**config.mk**
```make
export PLATFORM = ihp-sg13g2
export DESIGN_NAME = snoop_bus_arbiter
export DESIGN_NICKNAME = d
export VERILOG_FILES = /design/src/rtl/snoop_bus_arbiter.sv
export SDC_FILE = /design/constraint.sdc
export NUM_CORES = 1
export LEC_CHECK = 0
export ABC_AREA = 1
export BUFFER_PORTS_ARGS = -buffer_cell sg13g2_buf_2
export CELL_PAD_IN_SITES_DETAIL_PLACEMENT = 1
export CELL_PAD_IN_SITES_GLOBAL_PLACEMENT = 1
export CORE_ASPECT_RATIO = 1.5
export CORE_MARGIN = 30
export CORE_UTILIZATION = 43
export CTS_CLUSTER_SIZE = 5
export DETAILED_ROUTE_END_ITERATION = 16
export PLACE_DENSITY_LB_ADDON = 0.1
export SYNTH_ARGS = -nofsm -noshare
export SYNTH_HDL_FRONTEND = slang
export SYNTH_SLANG_ARGS = --single-unit
```
**constraint.sdc**
```tcl
create_clock -name clock -period 2.6 [get_ports clock]
set_input_delay 0.26 -clock clock [delete_from_list [all_inputs] [get_ports clock]]
set_output_delay 0.26 -clock clock [all_outputs]
set_load 0.02 [all_outputs]
```
**src/rtl/snoop_bus_arbiter.sv**
```systemverilog
// Round-robin arbiter for a shared MESI snoop bus. It grants one CPU at a time and
// broadcasts that CPU's message. It then collects acks and shared responses from the
// other CPUs and returns the shared result to the requester with a done pulse.
module snoop_bus_arbiter #(
    parameter int N_CPU   = 4,
    parameter int MSG_W   = 5,
    parameter int SRC_W   = 2,
    parameter int TIMEOUT = 15
) (
    input  logic                   clock,
    input  logic                   clear,
    input  logic [N_CPU-1:0]       req,
    input  logic [N_CPU*MSG_W-1:0] msg_in,
    input  logic [N_CPU-1:0]       snoop_ack,
    input  logic [N_CPU-1:0]       snoop_shared,
    output logic [N_CPU-1:0]       gnt,
    output logic [N_CPU-1:0]       done,
    output logic                   shared_out,
    output logic                   bus_valid,
    output logic [MSG_W-1:0]       bus_msg,
    output logic [SRC_W-1:0]       bus_src,
    output logic                   timeout_err
);

    localparam logic [1:0] IDLE  = 2'd0;
    localparam logic [1:0] BCAST = 2'd1;
    localparam logic [1:0] SNOOP = 2'd2;
    localparam logic [1:0] DONE  = 2'd3;

    logic [1:0]       state;
    logic [1:0]       state_next;
    logic [SRC_W-1:0] ptr;
    logic [SRC_W-1:0] winner;
    logic [SRC_W-1:0] cand;
    logic [MSG_W-1:0] msg_arr [N_CPU];
    logic [MSG_W-1:0] win_msg;
    logic             win_noop;
    logic [N_CPU-1:0] src_mask;
    logic [N_CPU-1:0] others;
    logic [N_CPU-1:0] ack_acc;
    logic [N_CPU-1:0] shared_acc;
    logic [N_CPU-1:0] ack_next;
    logic [N_CPU-1:0] shared_next;
    logic [3:0]       count;
    logic             all_acked;
    logic             hit_timeout;

    // Split the flat message bus into per-CPU slices.
    always_comb begin
        for (int i = 0; i < N_CPU; i++) begin
            msg_arr[i] = msg_in[i*MSG_W +: MSG_W];
        end
    end

    // Round-robin pick: the lowest offset from ptr that is requesting wins.
    always_comb begin
        winner = ptr;
        cand   = ptr;
        for (int k = N_CPU - 1; k >= 0; k--) begin
            cand = SRC_W'((int'(ptr) + k) % N_CPU);
            if (req[cand]) begin
                winner = cand;
            end
        end
    end

    // Decode the winner's message and the source/other-CPU masks for the snoop phase.
    always_comb begin
        win_msg     = msg_arr[winner];
        win_noop    = (win_msg[MSG_W-1 -: 2] == 2'b00);
        src_mask    = N_CPU'(1) << bus_src;
        others      = ~src_mask;
        ack_next    = ack_acc | (snoop_ack & others);
        shared_next = shared_acc | (snoop_shared & others);
        all_acked   = &(ack_next | src_mask);
        // The counter holds the number of SNOOP cycles already elapsed.
        hit_timeout = (count >= 4'(TIMEOUT - 1));
    end

    // Next-state logic for the transaction sequencer.
    always_comb begin
        state_next = state;
        unique case (state)
            IDLE:    if (|req) state_next = win_noop ? DONE : BCAST;
            BCAST:   state_next = SNOOP;
            SNOOP:   if (all_acked || hit_timeout) state_next = DONE;
            DONE:    state_next = IDLE;
            default: state_next = IDLE;
        endcase
    end

    // State, latched bus message, accumulators, counter and sticky error.
    always_ff @(posedge clock or negedge clear) begin
        if (!clear) begin
            state       <= IDLE;
            ptr         <= '0;
            bus_msg     <= '0;
            bus_src     <= '0;
            ack_acc     <= '0;
            shared_acc  <= '0;
            count       <= '0;
            shared_out  <= 1'b0;
            timeout_err <= 1'b0;
        end else begin
            state <= state_next;
            unique case (state)
                IDLE: begin
                    if (|req) begin
                        bus_msg <= win_msg;
                        bus_src <= winner;
                        if (win_noop) shared_out <= 1'b0;
                    end
                end
                BCAST: begin
                    ack_acc    <= '0;
                    shared_acc <= '0;
                    count      <= '0;
                end
                SNOOP: begin
                    ack_acc    <= ack_next;
                    shared_acc <= shared_next;
                    if (count != 4'hF) count <= count + 4'd1;
                    if (all_acked || hit_timeout) shared_out <= |shared_next;
                    // A full set of acks on the last allowed cycle is not a timeout.
                    if (!all_acked && hit_timeout) timeout_err <= 1'b1;
                end
                DONE: begin
                    ptr <= (bus_src == SRC_W'(N_CPU - 1)) ? '0 : bus_src + SRC_W'(1);
                end
                default: ;
            endcase
        end
    end

    // Grant, done and broadcast strobe decode from the registered state.
    always_comb begin
        gnt       = (state != IDLE) ? src_mask : '0;
        done      = (state == DONE) ? src_mask : '0;
        bus_valid = (state == BCAST);
    end

endmodule
```
* Word level (Yosys, flattened, before mapping)
Index checks and enable logic that the tools add are counted.
** Word-level totals
- Register bits after elaboration :: 25
- Input bits :: 34
- Output and inout bits :: 18
- Logic and storage cells :: 83
** Operators by class
- $add $sub $neg :: 5
- Magnitude comparators :: 6
- Equal/unequal tests :: 9
- Shift-type cells :: 1
- Multiplexer cells :: 30
- Bitwise operators :: 7
- Reductions and logical operators :: 16
** Operators with widths (number)
- $pmux W4 S2 :: 3
- $mux W2 :: 8
- $lt A2 B3 Y1 const B :: 4
- $mux W4 :: 3
- $or A4 B4 Y4 :: 3
- $bmux W5 S2 :: 1
- $mux W5 :: 2
- $and A4 B4 Y4 :: 2
- $bmux W1 S2 :: 4
- $ne A2 B2 Y1 const B :: 4
- $pmux W2 S4 :: 1
- $reduce_and A2 Y1 :: 4
- $reduce_and A4 Y1 :: 2
- $reduce_or A4 Y1 :: 2
- $mux W1 :: 7
- $eq A2 B2 Y1 const B :: 3
- $reduce_bool A2 Y1 :: 3
- $add A2 B1 Y2 const B :: 2
- $add A2 B2 Y2 const B :: 2
- $add A4 B1 Y4 const B :: 1
- $ge A4 B4 Y1 const B :: 1
- $logic_not A2 Y1 :: 2
- $ne A4 B4 Y1 const B :: 1
- $not A4 Y4 :: 1
- other kinds (8) :: 8

* Longest topological paths before layout
Gate-level depths: netlist of run 1.
- Depth after elaboration :: 15
- Gate-level depth with buffers :: 18
- Gate-level depth less buffers :: 17

* Least setup slack after synthesis of run 1
OpenSTA, ideal clock, no wires.
- Path type :: reg2reg
- From :: register ptr[0]
- To :: register state[1]
- Library setup time :: 0.119 ns
- Arrival time :: 1.112 ns
- Setup slack :: 1.369 ns
- Cell stages (with the launch flop) :: 15
- Path buffers :: 2
- Cells stage by stage :: dfrbpq_1 > buf_16 > xnor2_1 > and2_1 > nor2_2 > nand2_2 > nand2_2 > buf_8 > nand2b_2 > nand2_2 > nand2_2 > nand2_2 > nand2_2 > nand2_2 > a21o_1
** Between the ends
- Longest elaborated chain between the ends :: 15
** Ends and longest elaborated chain
- from (decl) :: RTL line 32 : logic [SRC_W-1:0] ptr;
- from (signal assigned) :: RTL line 128 : ptr <= (bus_src == SRC_W'(N_CPU - 1)) ? '0 : bus_src + SRC_W'(1);
- $add A2 B2 Y2 :: RTL line 60 : cand = SRC_W'((int'(ptr) + k) % N_CPU);
- $bmux W1 S2 :: RTL line 61 : if (req[cand]) begin
- $mux W1 (not written as such) :: RTL line 61
- $mux W2 (3 in series) :: RTL line 61
- $mux W2 * :: RTL line 61
- $not A2 Y3 (not written as such) * :: RTL line 69 : win_msg = msg_arr[winner];
- $bmux W5 S2 * :: RTL line 69
- $mux W5 (not written as such) * (2 in series) :: RTL line 69
- $logic_not A2 Y1 * :: RTL line 70 : win_noop = (win_msg[MSG_W-1 -: 2] == 2'b00);
- $mux W2 * (2 in series) :: RTL line 84 : IDLE: if (|req) state_next = win_noop ? DONE : BCAST;
- $pmux W2 S4 * :: RTL line 83 : unique case (state)
- to (signal assigned) :: RTL line 105 : state <= state_next;
- to (decl) :: RTL line 30 : logic [1:0] state;
Every way passes the cells marked *; elsewhere a longest branch is shown, timed or not. The select of a mux whose other input is x is not followed.
A chain may end at the register's enable or synchronous reset.

* Worst setup path in the final report of run 1
- From :: register ptr[0]
- To :: register bus_msg[0]
** Between the ends
- Longest elaborated chain between the ends :: 11
** Ends and longest elaborated chain
- $add A2 B2 Y2 :: RTL line 60
- $bmux W1 S2 :: RTL line 61
- $mux W1 (not written as such) :: RTL line 61
- $mux W2 (3 in series) :: RTL line 61
- $mux W2 * :: RTL line 61
- $not A2 Y3 (not written as such) * :: RTL line 69
- $bmux W5 S2 * :: RTL line 69
- $mux W5 (not written as such) * (2 in series) :: RTL line 69
- to (signal assigned) :: RTL line 109 : bus_msg <= win_msg;
- to (decl) :: RTL line 20 : output logic [MSG_W-1:0] bus_msg,
Marked as above.

==> summary.txt, run 1 <==
Outcome
  • Status: finished, final reports clean

Routing
  • Initial drt markers: a little over 80
  • TritonRoute pass-1 iters: 4
  • Via density: 5.38
  • Final ANT Viol Nets: 0
  • Residual DRC count: 0
  • Total Wirelength: roughly 6.8 mm
  • Vias: 1516
  • Routed length per instance: ~24 µm

Global routing
  • GRT Overall Usage: 0.0464
  • First-pass GRT wire length: 10.6 mm
  • Grt ovf: 0
  • Vias in the first global route: between 1.5k and 2k
  • Largest net degree at the start of global routing: 9
  • Initial antenna violation count: 0

Synth
  • Number of synthesized register bits: 25
  • Yosys top cell area share: 0.413
  • Area fraction in compound gates after synthesis: 0.139
  • Synthesized instance count: 220
  • Simple-Gate Fraction of Synth Area: 0.352
  • Xor-xnor portion of the synthesized cell area: 0.00980
  • Area contributors post-synth: dfrbpq_1 (41%), nand2_1 (9.1%), nor2_1 (7.6%), a21oi_1 (6.7%), nand2_2 (6.6%)
  • Top_reg_cell synth: dfrbpq_1
  • Synth area leader: dfrbpq_1
  • Syn nets: roughly 250
  • Synth warn: 1
  • Syn avg cell area: between 10 and 15 µm²
  • Largest family of logic cells by synthesized area: simple AND/OR/NAND/NOR gates
  • Post-synth top cells: nand2_1 (37), nor2_1 (31), dfrbpq_1 (25)
  • Sequential share of the synthesized area: 0.413
  • Most frequent cell after synthesis: nand2_1
  • Multiplexer share of the synthesized area: 0.0122
  • Post-Syn Area: around 0.0030 mm²
  • Synth cell types: 29

Clock network
  • TritonCTS clock tree: built
  • Clk root buf: buf_4
  • CTS Buf Count: 5
  • Bufs on Longest Clock Path: 2
  • Post-CTS sizing: 0
  • Clock Latency Late Sink: around 0.19 ns
  • Clock transition at path regs: ~0.05 ns
  • CTS H-Tree Depth: 2
  • Cts hold-fix bufs: 0
  • Postcts setup bufs: 0
  • Clock sink total: 25

Placement
  • IO buf count: about 50
  • Post-detail-place hpwl: between 5 and 6 mm
  • Post-Place Worst Slack: 1.00 ns
  • Final GP Congestion: 0.518

Die
  • # rows: 26
  • Starting Density: 0.449
  • Die X: between 100 and 150 µm
  • Core area: ~0.0066 mm²
  • Die height: ~160 µm
  • Die Area: between 0.02 and 0.025 mm²
  • Tapcells: 0
  • Num ports: 52

Finish
  • Ant diodes: 0
  • Syn-to-layout area delta: 17.5%
  • Fin nets: between 300 and 400
  • Share of layout cells above drive strength 1: 0.301

STA
  • RSZ-0062 raised after global routing: no
  • Fin. Hold Viols: 0
  • Total negative slack: 0 ns
  • FMAX: 0.628 GHz
  • Rel. slew slack: 0.879
  • Min cycle time layout: 1.59 ns
  • Clk_skew: roughly 0.0044 ns
  • Worst-Margin Slew: about 0.30 ns
  • # setup viols final: 0
  • Max-fanout violation count: 0
  • Final setup margin: about 1 ns
  • Share of the clock period used by the worst path: 0.613
  • Slew Viols, Final: 0

Power and ir drop
  • Power density over the cells: ~600 mW/mm²
  • Leakage: between 150 and 200 nW
  • Peak supply drop: 0.00568 V
  • Design Power: about 0.0020 W

Worst setup path
  • Critical Path AT: ~1.7 ns
  • Critical path peak fanout: 8
  • Critical Path Sink Type: flop
  • Critical path type: flop to flop
  • Critical Path RT: 2.67 ns
  • Worst setup SP type: flop

Hold path
  • Worst Hold Class: flop to flop

Job
  • Max Cap Viol: 0
[placed cells by master (no fill, tap or decap)]
cell type	Yosys	routed
a21o_1	2	2
a21oi_1	22	22
a221oi_1	1	1
and2_1	3	3
and2_2	1	1
buf_1	1	6
buf_2	0	51
buf_4	0	5
dfrbpq_1	25	25
inv_1	23	26
inv_8	1	1
mux2_1	2	2
nand2_1	37	37
nand2_2	18	18
nand2b_1	4	4
nand2b_2	1	1
nand3_1	5	5
nand3b_1	3	3
nand4_1	1	1
nor2_1	31	31
nor2_2	6	6
nor2b_1	3	3
nor2b_2	1	1
nor3_1	4	4
nor3_2	1	1
nor4_1	1	1
o21ai_1	19	19
xnor2_1	1	1
xor2_1	1	1
[through the flow]
| stage | std cells | utilization | cell area (µm²) | hold WS (ns) |
|---|---|---|---|---|
| after global routing | 282 | 0.527 | 3480 | 0.282 |
| final | 282 | 0.527 | 3480 | 0.283 |
| after global placement | 274 | 0.514 | 3390 | 0.272 |
| after detailed placement | 274 | 0.514 | 3390 | 0.275 |
| after floorplan | 220 | - | 2960 | 0.275 |
| after CTS | 282 | 0.527 | 3480 | 0.277 |
[metal layers]
| layer | GRT usage | wire length, µm | share of wire |
|---|---|---|---|
| Metal3 | 0.0602 | 2440 | 0.36 |
| Metal4 | 0 | 151 | 0.022 |
| Metal5 | 0 | 0 | 0 |
| Metal2 | 0.133 | 4160 | 0.62 |
[cells by family (layout without fill, tap and decap cells)]
family | Yosys count | after routing
and+or+nand+nor | 120 | 120
AOI/OAI and AO/OA | 44 | 44
buffers and inverters | 27 | 89
DFF | 25 | 25
xor gates and xnor gates | 2 | 2
muxes | 2 | 2
[worst paths after layout]
check                              end  cells after the start   startpoint  slack, ns
setup reg to reg            bus_msg[0]                     10       ptr[0]       1.01
max in group asynchronous   bus_msg[2]                      3        clear       1.79
hold reg to reg            timeout_err                      1  timeout_err       0.28
setup / recovery            bus_msg[0]                     10       ptr[0]       1.01
hold / removal             timeout_err                      1  timeout_err       0.28
min in group asynchronous       ptr[0]                      1        clear       0.29
[sequential cells by signal, indices dropped and copies added (netlist names)]
signal       flops
bus_msg          5
ack_acc          4
count            4
shared_out       1
ptr              2
shared_acc       4
bus_src          2
state            2
timeout_err      1
[worst max-delay path, stage by stage, from the launching register on]
cell and delay [ns]:
dfrbpq_1 0.20, buf_1 0.24, xor2_1 0.19, nand2_1 0.09, nand2_1 0.06, nand2_2 0.08
nand2_2 0.09, buf_1 0.17, mux2_1 0.20, o21ai_1 0.09, o21ai_1 0.06
[layout make-up]
| type | count | area (µm²) |
|---|---|---|
| clock buffer | 5 | 72.6 |
| clock inverter | 3 | 16.3 |
| fill | 512 | 3120 |
| inverter | 24 | 143 |
| multi-input combinational | 168 | 1520 |
| sequential | 25 | 1220 |
| timing repair buffer | 57 | 506 |
[report_power, final]
part	switching [W]	internal, W	total (W)
logic	0.000651	0.000377	0.00103
clock network	0.0000836	0.0000746	0.000158
registers	0.0000748	0.000773	0.000848
total	0.000810	0.00122	0.00203
Note: power is estimated with default switching activity, not from simulation.
==> inputs of run 2 (changes only) <==
- ABC_AREA: 1 -> 0
- CORE_UTILIZATION: 43 -> 36
- clock period: 2.6 -> 1.35 ns (I/O delays scaled with it)
==> summary.txt, run 2 <==
Outcome
  • Status: finished, final reports clean (unchanged)

Power and ir drop
  • Internal power: 0.00230 W (was 0.00122 W)
  • Clock power share: 0.091 (was 0.078)
  • Switching Power: 0.00119 W (was 0.000810 W)
  • Peak supply drop: 0.00667 V (was 0.00568 V)
  • Power density over the cells: 1050 mW/mm² (was 584 mW/mm²)
  • Design Power: 0.00349 W (was 0.00203 W)
  • Switching share of total power: 0.341 (was 0.398)
  • Leakage: 252 nW (was 179 nW)
  • Sequential power share: 0.484 (was 0.417)
  • Logic pwr share: 0.424 (was 0.506)

Global routing
  • Vias in the first global route: 1595 (was 1658)
  • First-pass GRT wire length: 11.1 mm (was 10.6 mm)
  • GRT Overall Usage: 0.0464 (about the same)
  • Grt ovf: 0 (unchanged)
  • Largest net degree at the start of global routing: 9 (unchanged)
  • Initial antenna violation count: 0 (unchanged)

Die
  • Die height: 166 µm (was 162 µm)
  • Tapcells: 0 (unchanged)
  • Starting Density: 0.364 (was 0.449)
  • # rows: 28 (was 26)
  • Die Area: 0.0218 mm² (was 0.0207 mm²)
  • Core area: 0.00747 mm² (was 0.00660 mm²)
  • Die X: 131 µm (was 128 µm)
  • Num ports: 52 (unchanged)

Synth
  • Synthesized instance count: 169 (was 220)
  • Number of synthesized register bits: 25 (unchanged)
  • Area contributors post-synth: dfrbpq_1 (45%), mux4_1 (7.0%), o21ai_1 (6.7%), a21oi_1 (6.0%), nand2_1 (5.1%) (was dfrbpq_1 (41%), nand2_1 (9.1%), nor2_1 (7.6%), a21oi_1 (6.7%), nand2_2 (6.6%))
  • Synth area leader: dfrbpq_1 (unchanged)
  • Synth warn: 1 (unchanged)
  • Synth cell types: 29 (unchanged)
  • Sequential share of the synthesized area: 0.451 (was 0.413)
  • Post-Syn Area: 0.00272 mm² (was 0.00296 mm²)
  • Top_reg_cell synth: dfrbpq_1 (unchanged)
  • Syn nets: 203 (was 254)
  • Post-synth top cells: dfrbpq_1 (25), o21ai_1 (20), nand2_1 (19) (was nand2_1 (37), nor2_1 (31), dfrbpq_1 (25))
  • Most frequent cell after synthesis: dfrbpq_1 (was nand2_1)
  • Yosys top cell area share: 0.451 (was 0.413)
  • Syn avg cell area: 16.1 µm² (was 13.5 µm²)

Finish
  • Most frequent cells in the layout: buf_2 (53), dfrbpq_1 (25), o21ai_1 (20) (was buf_2 (51), nand2_1 (37), nor2_1 (31))
  • Fin nets: 272 (was 315)
  • Max FFs per register: 5 (unchanged)
  • Ant diodes: 0 (unchanged)
  • Syn-to-layout area delta: 22.5% (was 17.5%)
  • Largest Register: bus_msg (unchanged)
  • Most common cell after layout, fill and taps aside: buf_2 (unchanged)
  • Share of layout cells above drive strength 1: 0.268 (was 0.301)
  • Final instance area: 0.00333 mm² (was 0.00348 mm²)

Routing
  • Vias: 1441 (was 1516)
  • TritonRoute pass-1 iters: 4 (unchanged)
  • Residual DRC count: 0 (unchanged)
  • Total Wirelength: 7.26 mm (was 6.75 mm)
  • Initial drt markers: 56 (was 81)
  • Final ANT Viol Nets: 0 (unchanged)
  • Metal3 WL: 2.98 mm (was 2.44 mm)
  • WL Metal2: 4.24 mm (was 4.16 mm)
  • Top routing layer in use: Metal4 (unchanged)
  • Routed length per instance: 30.4 µm (was 23.9 µm)
  • Metal4 WL: 39 µm (was 151 µm)
  • Via density: 6.03 (was 5.38)

STA
  • Max-fanout violation count: 0 (unchanged)
  • Share of the clock period used by the worst path: 0.894 (was 0.613)
  • Worst-Margin Slew: 0.242 ns (was 0.304 ns)
  • RSZ-0062 raised after global routing: no (unchanged)
  • Slew Viols, Final: 0 (unchanged)
  • Clk_skew: 0.00562 ns (was 0.00440 ns)
  • Fin. Hold Viols: 0 (unchanged)
  • Min cycle time layout: 1.21 ns (was 1.59 ns)
  • # setup viols final: 0 (unchanged)
  • Total negative slack: 0 ns (unchanged)
  • FMAX: 0.829 GHz (was 0.628 GHz)
  • Final setup margin: 0.143 ns (was 1.01 ns)
  • Rel. slew slack: 0.904 (was 0.879)

Worst setup path
  • Critical Path Sink Type: flop (unchanged)
  • Delay-heaviest family, CP: simple AND/OR/NAND/NOR gates (was buffers and inverters)
  • WP buf/inv: 1 (was 2)
  • Reg2Reg Depth: 6 (was 10)
  • Crit path cell chain: or3_1 -> nand4_1 -> nand2_2 -> buf_2 -> mux4_1 -> mux2_1 (was buf_1 -> xor2_1 -> nand2_1 -> nand2_1 -> nand2_2 -> nand2_2 -> buf_1 -> mux2_1 -> o21ai_1 -> o21ai_1)
  • R2r endpoint: bus_msg[1] (was bus_msg[0])
  • Worst R2R Setup Slack: 0.14 ns (was 1.01 ns)
  • Delay of the slowest critical-path stage: 0.24 ns (about the same)
  • Critical Path AT: 1.29 ns (was 1.67 ns)
  • Critical Path RT: 1.43 ns (was 2.67 ns)
  • Critical path peak fanout: 7 (was 8)
  • Crit path depth: 6 (was 10)
  • Critical path type: flop to flop (unchanged)
  • Reg-to-Reg Start: ptr[1] (was ptr[0])
  • Slowest-stage cell, CP: dfrbpq_1 (was buf_1)
  • Worst setup SP type: flop (unchanged)

Clock network
  • Clock transition at path regs: 0.05 ns (about the same)
  • Clk root buf: buf_4 (unchanged)
  • Clock sink total: 25 (unchanged)
  • Bufs on Longest Clock Path: 2 (unchanged)
  • CTS Buf Count: 5 (unchanged)
  • CTS H-Tree Depth: 2 (unchanged)
  • TritonCTS clock tree: built (unchanged)
  • Clock Latency Late Sink: 0.20 ns (was 0.19 ns)
  • Cts hold-fix bufs: 0 (unchanged)

Placement
  • Post-place instance area: 0.00323 mm² (was 0.00339 mm²)
  • Post-detail-place hpwl: 6.13 mm (was 5.80 mm)
  • Post-Place Worst Slack: 0.0676 ns (was 1.00 ns)
  • Final GP Congestion: 0.563 (was 0.518)
  • IO buf count: 51 (unchanged)

Hold path
  • Worst Hold Class: primary input to async pin (was flop to flop)

Job
  • Max Cap Viol: 0 (unchanged)
[run 2: power groups by stage]
stage / sequential, W / clock [W] / combinational, W
after global placement: 0.00169 / 0 / 0.00145
after global routing: 0.00172 / 0.000360 / 0.00164
after detailed placement: 0.00170 / 0 / 0.00149
after floorplan: 0.00172 / 0 / 0.000972
final: 0.00169 / 0.000318 / 0.00148
after CTS: 0.00169 / 0.000327 / 0.00149
[run 2: worst max path at each step]
stage                     startpoint         end
final                         ptr[1]  bus_msg[1]
after global routing          ptr[1]  bus_msg[2]
after CTS                     ptr[1]  bus_msg[1]
after detailed placement      req[2]  bus_msg[0]
after global placement        ptr[1]  bus_msg[2]
after floorplan               ptr[1]    state[1]
[run 2: timing repair]
action | 4_1_cts | 5_1_grt
resized for setup | 0 | 1
endpoints found under the hold margin | 0 | 0
setup endpoints to repair | 0 | 4
setup buffers | 0 | 1
[run 2: final cells by class]
type	instances	area, µm²
timing repair buffer	69	597
clock inverter	3	16.3
sequential	25	1220
fill	550	4140
inverter	8	43.5
multi-input combinational	129	1380
clock buffer	5	72.6
[run 2: cells by family (layout without fill, tap and decap cells)]
logic type,after synthesis,after routing,synth area share
AOI/OAI and AO/OA,49,49,0.181
buffers and inverters,15,85,0.0434
DFF,25,25,0.451
muxes,10,10,0.103
and+or+nand+nor,70,70,0.222
[run 2: worst reg2reg max path, stage by stage (launching register included)]
cell and delay [ns]:
dfrbpq_1 0.24, or3_1 0.12, nand4_1 0.13, nand2_2 0.10, buf_2 0.14, mux4_1 0.24, mux2_1 0.11
[run 2: metal layers]
metal   vias to the layer above  global-route usage
Metal5                        -                   0
Metal4                        0                   0
Metal1                      762                   -
Metal3                       10              0.0678
Metal2                      669               0.125
[run 2: per-stage QoR]
| stage | instances | hold slack [ns] | utilization |
|---|---|---|---|
| after floorplan | 169 | 0.232 | - |
| after global placement | 230 | 0.273 | 0.432 |
| after detailed placement | 230 | 0.278 | 0.432 |
| after CTS | 238 | 0.153 | 0.444 |
| after global routing | 239 | 0.152 | 0.446 |
| final | 239 | 0.158 | 0.446 |
